--- config.mk ---
export PLATFORM = asap7
export DESIGN_NAME = uart_tx_fifo
export DESIGN_NICKNAME = d
export VERILOG_FILES = /design/src/rtl/uart_tx_fifo.sv
export SDC_FILE = /design/constraint.sdc
export NUM_CORES = 1
export LEC_CHECK = 0
export BUFFER_PORTS_ARGS = -buffer_cell BUFx2_ASAP7_75t_R
export CAP_MARGIN = 25
export CORE_MARGIN = 1
export CORE_UTILIZATION = 37
export CORNER = WC
export DETAILED_ROUTE_END_ITERATION = 8
export PLACE_DENSITY_LB_ADDON = 0.2
export SYNTH_ARGS = -nofsm -noshare
export SYNTH_HDL_FRONTEND = slang
export SYNTH_SLANG_ARGS = --single-unit
--- constraint.sdc ---
# times in ps, capacitances in fF
create_clock -name clk -period 710 [get_ports clk]
set_clock_uncertainty 15 [all_clocks]
set_input_delay 0 -clock clk [delete_from_list [all_inputs] [get_ports clk]]
set_output_delay 0 -clock clk [all_outputs]
set_load 1 [all_outputs]
--- src/rtl/uart_tx_fifo.sv ---
// Buffered UART transmitter: byte FIFO feeding a serialiser with per-frame latched
// line configuration, break generation and FIFO status outputs.
module uart_tx_fifo #(
    parameter int CLOCK_DIVISOR_WIDTH = 24,
    parameter int FIFO_ADDR_WIDTH     = 4
) (
    input  logic                           clk,
    input  logic                           rst,
    output logic                           tx,
    input  logic                           enable,
    input  logic [1:0]                     dataBits,
    input  logic                           hasParity,
    input  logic [1:0]                     parityMode,
    input  logic                           extraStopBit,
    input  logic [CLOCK_DIVISOR_WIDTH-1:0] clockDivisor,
    input  logic                           breakReq,
    input  logic [7:0]                     wrData,
    input  logic                           wrValid,
    output logic                           wrReady,
    output logic                           overflow,
    output logic [FIFO_ADDR_WIDTH:0]       level,
    output logic                           busy,
    output logic                           txDone
);

    localparam int DEPTH = 1 << FIFO_ADDR_WIDTH;

    typedef enum logic [2:0] {
        S_IDLE, S_START, S_DATA, S_PARITY, S_STOP, S_BREAK, S_BREAK_END
    } state_t;

    state_t                         r_state;
    logic [7:0]                     r_mem [DEPTH];
    logic [FIFO_ADDR_WIDTH-1:0]     r_wr_ptr;
    logic [FIFO_ADDR_WIDTH-1:0]     r_rd_ptr;
    logic [FIFO_ADDR_WIDTH:0]       r_level;

    logic [7:0]                     r_data;
    logic [2:0]                     r_last_bit;
    logic                           r_has_par;
    logic [1:0]                     r_par_mode;
    logic                           r_extra_stop;
    logic [CLOCK_DIVISOR_WIDTH-1:0] r_div;
    logic [CLOCK_DIVISOR_WIDTH-1:0] r_cnt;
    logic [2:0]                     r_bit_idx;
    logic                           r_second_stop;
    logic                           r_tx;
    logic                           r_done;

    logic                           w_full;
    logic                           w_push;
    logic                           w_pop;
    logic                           w_bit_end;
    logic [7:0]                     w_mask;
    logic                           w_par;

    assign w_full    = (r_level == (FIFO_ADDR_WIDTH+1)'(DEPTH));
    assign w_push    = wrValid && !w_full;
    assign w_pop     = (r_state == S_IDLE) && !breakReq && enable && (r_level != '0);
    assign w_bit_end = (r_cnt == r_div);
    assign w_mask    = 8'hFF >> (3'd3 - {1'b0, dataBits});

    // Unused high data bits are cleared at pop, so parity is a plain reduction.
    always_comb begin
        w_par = 1'b0;
        case (r_par_mode)
            2'b00:   w_par = 1'b0;
            2'b11:   w_par = 1'b1;
            2'b10:   w_par = ^r_data;
            default: w_par = ~^r_data;
        endcase
    end

    assign tx       = r_tx;
    assign txDone   = r_done;
    assign busy     = (r_state != S_IDLE);
    assign wrReady  = !w_full;
    assign overflow = wrValid && w_full;
    assign level    = r_level;

    always_ff @(posedge clk) begin
        if (w_push)
            r_mem[r_wr_ptr] <= wrData;
    end

    always_ff @(posedge clk) begin
        if (rst) begin
            r_wr_ptr <= '0;
            r_rd_ptr <= '0;
            r_level  <= '0;
        end else begin
            if (w_push)
                r_wr_ptr <= r_wr_ptr + 1'b1;
            if (w_pop)
                r_rd_ptr <= r_rd_ptr + 1'b1;
            case ({w_push, w_pop})
                2'b10:   r_level <= r_level + 1'b1;
                2'b01:   r_level <= r_level - 1'b1;
                default: r_level <= r_level;
            endcase
        end
    end

    always_ff @(posedge clk) begin
        if (rst) begin
            r_state       <= S_IDLE;
            r_tx          <= 1'b1;
            r_done        <= 1'b0;
            r_cnt         <= '0;
            r_div         <= '0;
            r_bit_idx     <= '0;
            r_second_stop <= 1'b0;
            r_data        <= '0;
            r_last_bit    <= '0;
            r_has_par     <= 1'b0;
            r_par_mode    <= '0;
            r_extra_stop  <= 1'b0;
        end else begin
            r_done <= 1'b0;
            // Bit-period counter free-runs 0..D; IDLE and BREAK hold it at zero.
            if (w_bit_end)
                r_cnt <= '0;
            else
                r_cnt <= r_cnt + 1'b1;

            case (r_state)
                S_IDLE: begin
                    r_tx  <= 1'b1;
                    r_cnt <= '0;
                    if (breakReq) begin
                        r_state <= S_BREAK;
                        r_tx    <= 1'b0;
                    end else if (w_pop) begin
                        r_data       <= r_mem[r_rd_ptr] & w_mask;
                        r_last_bit   <= {1'b0, dataBits} + 3'd4;
                        r_has_par    <= hasParity;
                        r_par_mode   <= parityMode;
                        r_extra_stop <= extraStopBit;
                        r_div        <= clockDivisor;
                        r_tx         <= 1'b0;
                        r_state      <= S_START;
                    end
                end
                S_START: begin
                    if (w_bit_end) begin
                        r_state   <= S_DATA;
                        r_bit_idx <= '0;
                        r_tx      <= r_data[0];
                    end
                end
                S_DATA: begin
                    if (w_bit_end) begin
                        if (r_bit_idx == r_last_bit) begin
                            r_second_stop <= 1'b0;
                            if (r_has_par) begin
                                r_state <= S_PARITY;
                                r_tx    <= w_par;
                            end else begin
                                r_state <= S_STOP;
                                r_tx    <= 1'b1;
                            end
                        end else begin
                            r_bit_idx <= r_bit_idx + 1'b1;
                            r_tx      <= r_data[r_bit_idx + 3'd1];
                        end
                    end
                end
                S_PARITY: begin
                    if (w_bit_end) begin
                        r_state       <= S_STOP;
                        r_second_stop <= 1'b0;
                        r_tx          <= 1'b1;
                    end
                end
                S_STOP: begin
                    if (w_bit_end) begin
                        if (r_extra_stop && !r_second_stop) begin
                            r_second_stop <= 1'b1;
                        end else begin
                            r_state <= S_IDLE;
                            r_done  <= 1'b1;
                        end
                    end
                end
                S_BREAK: begin
                    r_cnt <= '0;
                    if (!breakReq) begin
                        r_state <= S_BREAK_END;
                        r_div   <= clockDivisor;
                        r_tx    <= 1'b1;
                    end
                end
                S_BREAK_END: begin
                    if (w_bit_end)
                        r_state <= S_IDLE;
                end
                default: begin
                    r_state <= S_IDLE;
                    r_tx    <= 1'b1;
                end
            endcase
        end
    end

endmodule

Word-level counts from Yosys, hierarchy flattened
Memories as Yosys holds them, arrays and structs flattened. A register that Yosys moved wholly into a read port is not among the register bits.
Index checks and enable logic that the tools add are counted.
- bits in registers: 85
- bits in latches: 0
- RAM bits: 128
- memory bits (read-only): 0
- output and inout port bits: 10
- word-level logic and storage cells: 128
- memories: 1
- memories (memory ; words ; width ; rd ports ; clocked after memory_dff ; write ports ; line ; text):
    r_mem ; 16 ; 8 ; 1 ; 1 ; 1 ; 33 ; logic [7:0] r_mem [DEPTH];
- add/sub/neg operators: 8
- multipliers: 0
- div/mod/pow operators: 0
- magnitude comparators: 1
- equal/unequal tests: 26
- shifts and indexed selects: 1
- muxes and demuxes: 43
- bitwise logic cells: 5
- reductions and logical operators: 28
- operator list (cell ; number):
    $mux W24 ; 3
    $pmux W24 S2 ; 1
    $mux W3 ; 13
    $add A24 B1 Y24 const B ; 1
    $eq A24 B24 Y1 ; 1
    $ne A2 B2 Y1 const B ; 12
    $pmux W3 S7 ; 1
    $mux W1 ; 17
    $pmux W5 S2 ; 1
    $eq A3 B3 Y1 const B ; 3
    $reduce_and A9 Y1 ; 1
    $add A4 B1 Y4 const B ; 2
    $and A8 B8 Y8 ; 1
    $mux W4 ; 2
    $reduce_and A4 Y1 ; 2
    $reduce_xnor A8 Y1 ; 1
    $reduce_xor A8 Y1 ; 1
    $shr A8 B3 Y8 const A ; 1
    $eq A2 B2 Y1 const B ; 3
    $eq A3 B2 Y1 const B ; 2
    $logic_and A1 B1 Y1 ; 6
    $pmux W1 S3 ; 2
    $pmux W1 S6 ; 1
    $pmux W3 S2 ; 1
    other kinds (25) ; 33

Logic depth before layout (Yosys ltp)
Gate-level depths: netlist (run 1).
- depth in word-level cells: 7
- gate-level depth with buffers: 11
- depth with buffers taken out: 10

Least setup slack after synthesis (run 1)
Ideal clock, no wire load.
- kind: flip-flop to flip-flop
- start: register r_cnt[0]
- end: register r_cnt[23]
- setup time: 28.1 ps
- arrival: 575.4 ps
- setup slack: 91.5 ps
- cell stages (with the launch flop): 8
- clock period less this slack: 618.5 ps
- cell sequence: DFFHQNx1 OR4x1 OR5x1 OR4x1 OR3x1 OR4x1 XOR2x2 AND2x2
- longest elaborated chain between the ends: 2
- elaborated cells on any way between the ends: 3
- RTL lines (item ; line ; text):
    start, declared ; 44 ; logic [CLOCK_DIVISOR_WIDTH-1:0] r_cnt;
    start signal, assigned ; 124 ; r_cnt <= r_cnt + 1'b1;
    parallel branches: the longest is 2 deep, another holds $add A24 B1 Y24 ; n/a ;
Several ways; the timed one is not identified.
A chain may end at the register's enable or synchronous reset.

Worst setup path in the final report (run 1)
- start: register r_cnt[2]
- end: register r_cnt[23]
The elaborated chain is that of the path after synthesis.

==> metrics, run 1 <==
startpoint types=flop; CTS Root Cell=BUFx4; Mapped Area=around 150 sq um; adder-cell share of the synthesized area=less than 1%; Vias/cell=roughly 6.6; RePlAce Congestion=0.530; fin nets=1,476; Hold WC Path Type=input port to flop; gr usage total=under 10%; Antenna Nets Post-Route=0; final setup violating endpoints=0; Cell Pwr Density=roughly 5300 nW/um^2; DRT M2 WL=1380 um; syn_nets=around 1,200; drt drc=0; part of the power in registers=~43%; PortBufs=52; largest family of logic cells by synthesized area=simple AND/OR/NAND/NOR gates; drt total wl=between 3000 and 4000 um; Clock transition at path regs=approximately 23 ps; hold_buf cts=~230; top-area cell type share of the netlist area=approximately two fifths; combinational share of power=29.5%; Placeable Area=404 sq um; CTS tree=built; RSZ-0062 raised after global routing=false; Antenna Diode Count=0; first-pass GRT wire length=a little under 5000 um; Final Worst Setup Slack=77.5 ps; crit-path max FO=6; mean post-synth cell area=around 0.13 sq um; post-synthesis simple-gate area fraction=between 20% and 30%; Worst Tran Pin Value=roughly 250 ps; run status=finished, final reports clean; Routed WL per cell=about 1.9 um; min Tclk post-route=approximately 630 ps; Core Util, Final=between 40 and 50%; clk buf depth=3; vias in the first global route=about 10,000; pre-CTS WS=around 73 ps; worst skew pair latency=roughly 150 ps; Die Span X=roughly 22 um; share of layout cells above drive strength 1=just under 40%; H-tree Lvls=1; routed wl M3=1490 um; clock power share=~28%; Syn Inst Count=between 1,000 and 1,500; peak supply drop=around 2.1 mV; placed inst area=roughly 150 sq um; Seq/Total Area, Yosys=approximately two fifths; vias post-DR=about 11,000; Psw=about 260 uW; Ports=53; Compound-Gate Fraction of Synth Area=between 15 and 20%; commonest non-fill, non-tap cells in the layout=312 x BUFx2, 216 x DFFHQNx1, 144 x AO21x1, 144 x NOR2x1, 125 x NAND2x1; XOR/XNOR share of the synthesized area=~4.9%; P&R area growth vs syn=17.8%; Sw Share=27.9%; crit path DAT=roughly 750 ps; clk sinks=between 200 and 250; cts repair resizes=0; CP required=just over 800 ps; Yosys Warn Count=1; synthesis-stage register bit count=around 220; DIE HEIGHT=around 22 um; M4 wire len=133 um; FP Rows=74; global route overflow=0; setup TNS=0 ps; Post-CTS Setup Bufs=0; starting density of the core=between 30 and 40%; Worst Setup Path Type=flop to flop; final instance area=179 sq um; DP Wirelength=1870 um; post-route clock period utilization=89.1%; Max-Slew Margin vs Limit=between 20% and 30%; synth top area cells=DFFHQNx1 42%, AO21x1 8.3%, NOR2x1 8.3%; cell taking the most area after synthesis=DFFHQNx1; crit end category=flop; initial drt markers=around 170; Hold Path Stages=6; overall power=~940 uW; Pint=approximately 680 uW; synth unique cells=29; Die Area=around 500 sq um; fmax=roughly 1600 MHz; commonest non-fill, non-tap cell in the layout=BUFx2; Lkg Pwr=~2300 nW; Final Hold Fails=0; largest net degree at the start of global routing=44; number of buffers created by CTS=29; Pre-antenna DRT Iters=4; max_cap viols=0; Max Slew Vio Count=0; Worst Reg2Reg Path Length in Cells=7
stage by stage:
step / std cells / hold slack, ps
after detailed placement: 1313 / 38.5
after global routing: 1602 / -0.0346
after global placement: 1313 / 36.2
after floorplan: 1203 / -2.27
final: 1602 / 9.55
after CTS: 1594 / 0.152
final timing paths:
kind	startpoint	endpoint	slack, ps
worst max register to register	r_cnt[2]$_SDFF_PP0_	r_cnt[23]$_SDFF_PP0_	77
worst min-delay path	wrData[0]	r_mem[10][0]$_DFFE_PP_	10
worst max-delay path	r_cnt[2]$_SDFF_PP0_	r_cnt[23]$_SDFF_PP0_	77
worst min register to register	r_second_stop$_SDFFE_PP0P_	r_second_stop$_SDFFE_PP0P_	84
synth_stat cells (all sizes together):
| library cell | instances |
|---|---|
| XNOR2 | 36 |
| OR5 | 1 |
| OA22 | 2 |
| AO221 | 1 |
| AO21 | 144 |
| OR4 | 9 |
| AOI21 | 4 |
| AND4 | 8 |
| AO22 | 3 |
| NOR3 | 1 |
| NAND2 | 125 |
| OA211 | 105 |
| OR3 | 54 |
| AO32 | 3 |
| BUF | 112 |
| NAND3 | 2 |
| AND5 | 3 |
| OAI21 | 10 |
| INV | 99 |
| NOR2 | 144 |
| AOI211 | 1 |
| FA | 2 |
| AOI221 | 1 |
| OA21 | 13 |
| AND2 | 32 |
| XOR2 | 10 |
| DFFHQN | 217 |
| OR2 | 10 |
| AND3 | 51 |
power groups by stage:
| stage | combinational (mW) | clock [mW] | sequential (mW) |
|---|---|---|---|
| after floorplan | 0.235 | 0 | 0.404 |
| after global placement | 0.250 | 0 | 0.411 |
| after detailed placement | 0.250 | 0 | 0.410 |
| after CTS | 0.277 | 0.268 | 0.401 |
| after global routing | 0.294 | 0.278 | 0.403 |
| final | 0.278 | 0.264 | 0.400 |
critical path, stage by stage, from the launching register on:
cell	delay [ps]
DFFHQNx1	101
OR4x1	90
OR5x1	100
OR4x1	86
OR3x1	70
OR4x1	71
XOR2x2	54
AND2x2	28
cell families after synthesis:
logic type / count (synthesis)
simple gates: 440
compound gates: 287
flops: 217
buf+inv: 211
xor+xnor: 46
fa+ha+maj: 2
sequential cells by signal, indices dropped and copies added, names as in the netlist, 2 cells and up, named ones only:
name	cells
r_wr_ptr	4
r_rd_ptr	4
level	5
r_bit_idx	3
r_cnt	24
r_par_mode	2
r_data	8
r_state	3
r_div	24
r_mem	128
r_last_bit	3
area by class of cell:
type | instances | area, sq um
Fill cell | 1992 | 224
Multi-Input combinational cell | 775 | 76.2
Sequential cell | 217 | 63.3
Timing Repair Buffer | 309 | 22.7
Clock buffer | 51 | 7.64
Inverter | 99 | 4.34
Tap cell | 148 | 4.32
Clock inverter | 3 | 0.467
metal layers:
layer,share of wire (%),GRT usage (%)
M2,45,17.6
M3,48,15.4
M4,4.3,1.32
M5,2.6,1.45
M6,0,0
M7,0,0
No activity file was read; power rests on OpenSTA's default activity.
==> inputs of run 2 (changes only) <==
- MAX_ROUTING_LAYER: default -> M5
- SETUP_SLACK_MARGIN: default -> 5.0
==> run 2 against run 1 <==
Compared with the run above: hold slack improved by 0.28 ps; die area did not move; clock power down 7%; global-route usage up 2.1 points; final area is 1.1% lower.
==> metrics, run 2 (synthesis results as in run 1) <==
RePlAce Congestion=slightly below 0.6; Pre-antenna DRT Iters=5; largest register by flop count=r_mem; Placeable Area=404 sq um; Buf/Inv on CP=0; worst hold slack=approximately 9.8 ps; Lkg Pwr=approximately 2200 nW; RSZ-0062 raised after global routing=false; Critical R2R Launch=r_cnt[2]$_SDFF_PP0_; PortBufs=between 50 and 60; Antenna Diode Count=0; Worst Tran Pin Value=245 ps; H-tree Lvls=1; Worst path most repeated cell=OR4x1; P&R area growth vs syn=16.4%; vias in the first global route=9,638; initial drt markers=between 200 and 250; Max Slew Vio Count=0; CTS Root Cell=BUFx4; commonest non-fill, non-tap cells in the layout=302 x BUFx2, 216 x DFFHQNx1, 144 x AO21x1, 144 x NOR2x1, 125 x NAND2x1; Core Util, Final=43.9%; crit-path max FO=6; HP Start=extraStopBit; DP Wirelength=around 1900 um; Ports=53; max_cap viols=0; max FFs per register=between 100 and 150; starting density of the core=between 30% and 40%; final setup violating endpoints=0; largest delay contributor family on the critical path=simple AND/OR/NAND/NOR gates; vias post-DR=about 10,000; Clock transition at path regs=about 24 ps; number of buffers created by CTS=28; Routed WL per cell=approximately 1.9 um; Vias/cell=roughly 6.6; peak supply drop=around 1.8 mV; fin nets=between 1,000 and 1,500; drt drc=0; Worst Setup Path Type=flop to flop; global route overflow=0; commonest non-fill, non-tap cell in the layout=BUFx2; crit-path cells=OR4x1 -> OR5x1 -> OR4x1 -> OR3x1 -> OR4x1 -> XOR2x2 -> AND2x2; gr usage total=a little under a tenth; clk sinks=approximately 220; FP Rows=between 70 and 80; WP depth=7; CP required=between 800 and 900 ps; fill count=2,028; Die Area=496 sq um; run status=finished, final reports clean; Hold WC Path Type=input port to flop; FF/Latch Area=~63 sq um; reg2reg end=r_cnt[23]$_SDFF_PP0_; registers with the most flip-flops=r_mem (128), r_cnt (24), r_div (24); r2r setup slk=between 70 and 80 ps; crit-path max cell delay=just over 100 ps; min Tclk post-route=between 600 and 700 ps; DIE HEIGHT=roughly 22 um; drt total wl=3050 um; fmax=between 1500 and 2000 MHz; pre-CTS WS=75.0 ps; critical path's slowest cell=DFFHQNx1; area of the multi-input gates=roughly 76 sq um; Hold Path Sink=r_extra_stop$_SDFFE_PP0P_; crit path DAT=746 ps; Max-Slew Margin vs Limit=23.6%; Cell Pwr Density=roughly 5200 nW/um^2; cts repair resizes=0; Worst Reg2Reg Path Length in Cells=7; Hold Path Stages=7; Post-CTS Setup Bufs=0; Antenna Nets Post-Route=0; placed instance count=roughly 1,300; clk buf depth=3; worst skew pair latency=148 ps; startpoint types=flop; Die Span X=22.3 um; first-pass GRT wire length=between 4000 and 5000 um; CTS tree=built; hold_buf cts=between 200 and 250; setup TNS=0 ps; post-route clock period utilization=between 80% and 90%; crit end category=flop; Final Hold Fails=0; share of layout cells above drive strength 1=38.6%; largest net degree at the start of global routing=between 40 and 50; Final Worst Setup Slack=~79 ps; Layout Cells excl Fill=1,583
run 2: cell types whose count changed in the layout (fill, tap and decap cells not counted):
cell,change
BUFx10,-6
BUFx2,-10
BUFx24,+1
BUFx3,-1
BUFx4f,-1
BUFx6f,+1
CKINVDCx5p33,-1
INVx3,-2
run 2: through the flow:
step / area [sq um] / power [mW]
2_1_floorplan: 152 / 0.639
3_3_place_gp: 154 / 0.661
3_5_place_dp: 154 / 0.660
4_1_cts: 176 / 0.926
5_1_grt: 177 / 0.955
6_report: 177 / 0.920
run 2: power by group:
part	switching (mW)	internal, mW
Sequential	0.0352	0.364
Combinational	0.120	0.154
Clock	0.101	0.144
run 2: metal layers:
metal	GRT usage, %	vias to the layer above	wire [um]
M5	1.64	0	94
M1	-	4396	-
M7	-	-	0
M4	1.29	74	127
M3	14.6	298	1440
M6	-	0	0
M2	17.7	5687	1390
run 2: layout make-up:
class,count,share of cell area [%]
multi-input cells,775,43.1
flip-flops and latches,217,35.8
repair buffers,292,12.2
clock buffers,52,4.09
inverters,99,2.45
well taps,148,2.44
run 2: worst max path at each step:
stage / endpoint / start
after floorplan: r_cnt[23]$_SDFF_PP0_ / r_cnt[0]$_SDFF_PP0_
after global placement: r_cnt[23]$_SDFF_PP0_ / r_cnt[2]$_SDFF_PP0_
after detailed placement: r_cnt[23]$_SDFF_PP0_ / r_cnt[2]$_SDFF_PP0_
after CTS: r_cnt[23]$_SDFF_PP0_ / r_cnt[2]$_SDFF_PP0_
after global routing: r_cnt[23]$_SDFF_PP0_ / r_cnt[2]$_SDFF_PP0_
final: r_cnt[23]$_SDFF_PP0_ / r_cnt[2]$_SDFF_PP0_
run 2: worst min-delay path: cells and delay by family:
kind	cells	cell delay, ps
buffers and inverters	6	134
AO/OA/AOI/OAI	1	35
==> inputs of run 3 (changes only) <==
- CORE_ASPECT_RATIO: default -> 1.75
- SLEW_MARGIN: default -> 0
==> run 3 against run 2 <==
Compared with the run above: die area increased by 0.64%; power decreased by 3.7%; global-route usage increased by 0.35 points; clock power decreased by 12%; non-clock buffer count decreased by 61; core utilization decreased by 1.7 points; combinational power decreased by 2%; sequential share of layout area increased by 0.98 points; first-iteration DRC count decreased by 42%.
==> metrics, run 3 (synthesis results as in run 1) <==
run status=finished, final reports clean; grt M2 use=15.3%; CTS Root Cell=BUFx8; Cell Pwr Density=approximately 5100 nW/um^2; starting density of the core=between 30% and 40%; Placeable Area=between 400 and 500 sq um; Antenna Nets Post-Route=0; CTS tree=built; post-route clock period utilization=between 80% and 90%; vias post-DR=approximately 9,900; crit-path max cell delay=108 ps; commonest non-fill, non-tap cells in the layout=230 x BUFx2, 216 x DFFHQNx1, 144 x AO21x1, 144 x NOR2x1, 125 x NAND2x1; crit-path cells=OR4x1 -> OR5x1 -> OR4x1 -> OR3x1 -> OR4x1 -> XOR2x2 -> AND2x2; worst skew pair latency=118 ps; Post-CTS Setup Bufs=0; crit-path max FO=6; gr usage total=9.81%; CP required=slightly below 800 ps; busiest grt layer=M3; share of layout cells above drive strength 1=approximately 35%; Hold Path Stages=5; clk buf depth=3; r2r setup slk=76 ps; Max-Slew Margin vs Limit=~27%; vias in the first global route=just under 10,000; initial drt markers=~130; first-pass GRT wire length=4880 um; number of buffers created by CTS=14; Routed WL per cell=between 2 and 2.5 um; commonest non-fill, non-tap cell in the layout=BUFx2; DIE HEIGHT=about 29 um; fin nets=approximately 1,400; Worst Reg2Reg Path Length in Cells=7; fill count=just over 2,000; drt drc=0; max_cap viols=0; Hold WC Path Type=input port to flop; max FFs per register=128; Max Slew Vio Count=0; clk sinks=about 220; drt total wl=a little over 3000 um; PortBufs=52; Die Area=499 sq um; startpoint types=flop; min Tclk post-route=634 ps; largest net degree at the start of global routing=49; Worst path most repeated cell=OR4x1; M3 usage=between 15 and 20%; RSZ-0062 raised after global routing=false; cts repair resizes=0; Buf/Inv on CP=0; Layout Cells excl Fill=1,544; setup TNS=0 ps; registers with the most flip-flops=r_mem (128), r_cnt (24), r_div (24); Ports=53; Clock transition at path regs=around 23 ps; largest register by flop count=r_mem; P&R area growth vs syn=13.3%; Antenna Diode Count=0; global route overflow=0; crit end category=flop; critical path's slowest cell=DFFHQNx1; Die Span X=roughly 17 um; global routing M4 resource utilization=a little over 1%; FP Rows=slightly below 100; largest delay contributor family on the critical path=simple AND/OR/NAND/NOR gates; final setup violating endpoints=0; peak supply drop=around 2.6 mV; Worst Setup Path Type=flop to flop; Worst Tran Pin Value=234 ps; placed instance count=1,360; H-tree Lvls=1; Lkg Pwr=approximately 2100 nW; DP Wirelength=~2100 um; fmax=~1600 MHz; Final Hold Fails=0; RePlAce Congestion=around 0.57; Vias/cell=6.43; Pre-antenna DRT Iters=3; reg2reg end=r_cnt[23]$_SDFF_PP0_; Hold Path Sink=r_data[5]$_SDFFE_PP0P_; HP Start=dataBits[1]; Critical R2R Launch=r_cnt[0]$_SDFF_PP0_; crit path DAT=between 700 and 800 ps
run 3: cell count changes in the layout (fill, tap and decap cells not counted), moves of 3 or more:
cell / before / now
BUFx2: 302 / 230
BUFx8: 26 / 3
BUFx16f: 0 / 12
BUFx4f: 8 / 1
BUFx4: 3 / 0
INVx3: 0 / 3
run 3: what timing repair did:
action,4_1_cts,5_1_grt
endpoints found under the hold margin,171,0
hold buffers,160,0
setup endpoints to repair,0,0
run 3: how the worst max path moves through the flow:
stage / startpoint / to / slack, ps / depth (start not counted)
3_3_place_gp: r_cnt[0]$_SDFF_PP0_ / r_cnt[23]$_SDFF_PP0_ / 87 / 7
4_1_cts: r_cnt[0]$_SDFF_PP0_ / r_cnt[23]$_SDFF_PP0_ / 77 / 7
6_report: r_cnt[0]$_SDFF_PP0_ / r_cnt[23]$_SDFF_PP0_ / 76 / 7
3_5_place_dp: r_cnt[0]$_SDFF_PP0_ / r_cnt[23]$_SDFF_PP0_ / 82 / 7
5_1_grt: r_cnt[0]$_SDFF_PP0_ / r_cnt[23]$_SDFF_PP0_ / 62 / 7
2_1_floorplan: r_cnt[0]$_SDFF_PP0_ / r_cnt[23]$_SDFF_PP0_ / 91 / 7
run 3: power by group:
part / internal, mW / switching [mW]
sequential: 0.364 / 0.0358
clock: 0.114 / 0.102
combinational: 0.150 / 0.119
run 3: final cells by class:
cell class              instances  area (sq um)  area share [%]
inverters                      99          4.34            2.52
flip-flops and latches        217          63.3            36.7
multi-input cells             775          76.2            44.2
clock buffers                  20          4.91            2.85
clock inverters                 4         0.627           0.364
repair buffers                231          17.1            9.91
well taps                     198          5.77            3.35
run 3: per-layer routing:
layer / routed length (um) / vias to the layer above
M4: 120 / 45
M2: 1190 / 5415
M7: 0 / -
M3: 1740 / 236
M5: 52 / 0
M6: 0 / 0
M1: - / 4232
run 3: worst min-delay path: cells and delay by family:
| family | cells | cell delay (ps) |
|---|---|---|
| AOI/OAI and AO/OA | 2 | 67 |
| buffers and inverters | 3 | 70 |
run 3: through the flow:
step	worst slack (ps)	power [mW]	hold slack (ps)	util (%)	instance area, sq um
2_1_floorplan	91.5	0.639	-2.27	-	152
3_3_place_gp	87.0	0.660	39.9	38.0	155
3_5_place_dp	81.6	0.660	41.1	38.0	155
4_1_cts	77.0	0.892	5.18	42.2	172
5_1_grt	62.2	0.916	5.84	42.2	172
6_report	75.8	0.887	9.18	42.2	172
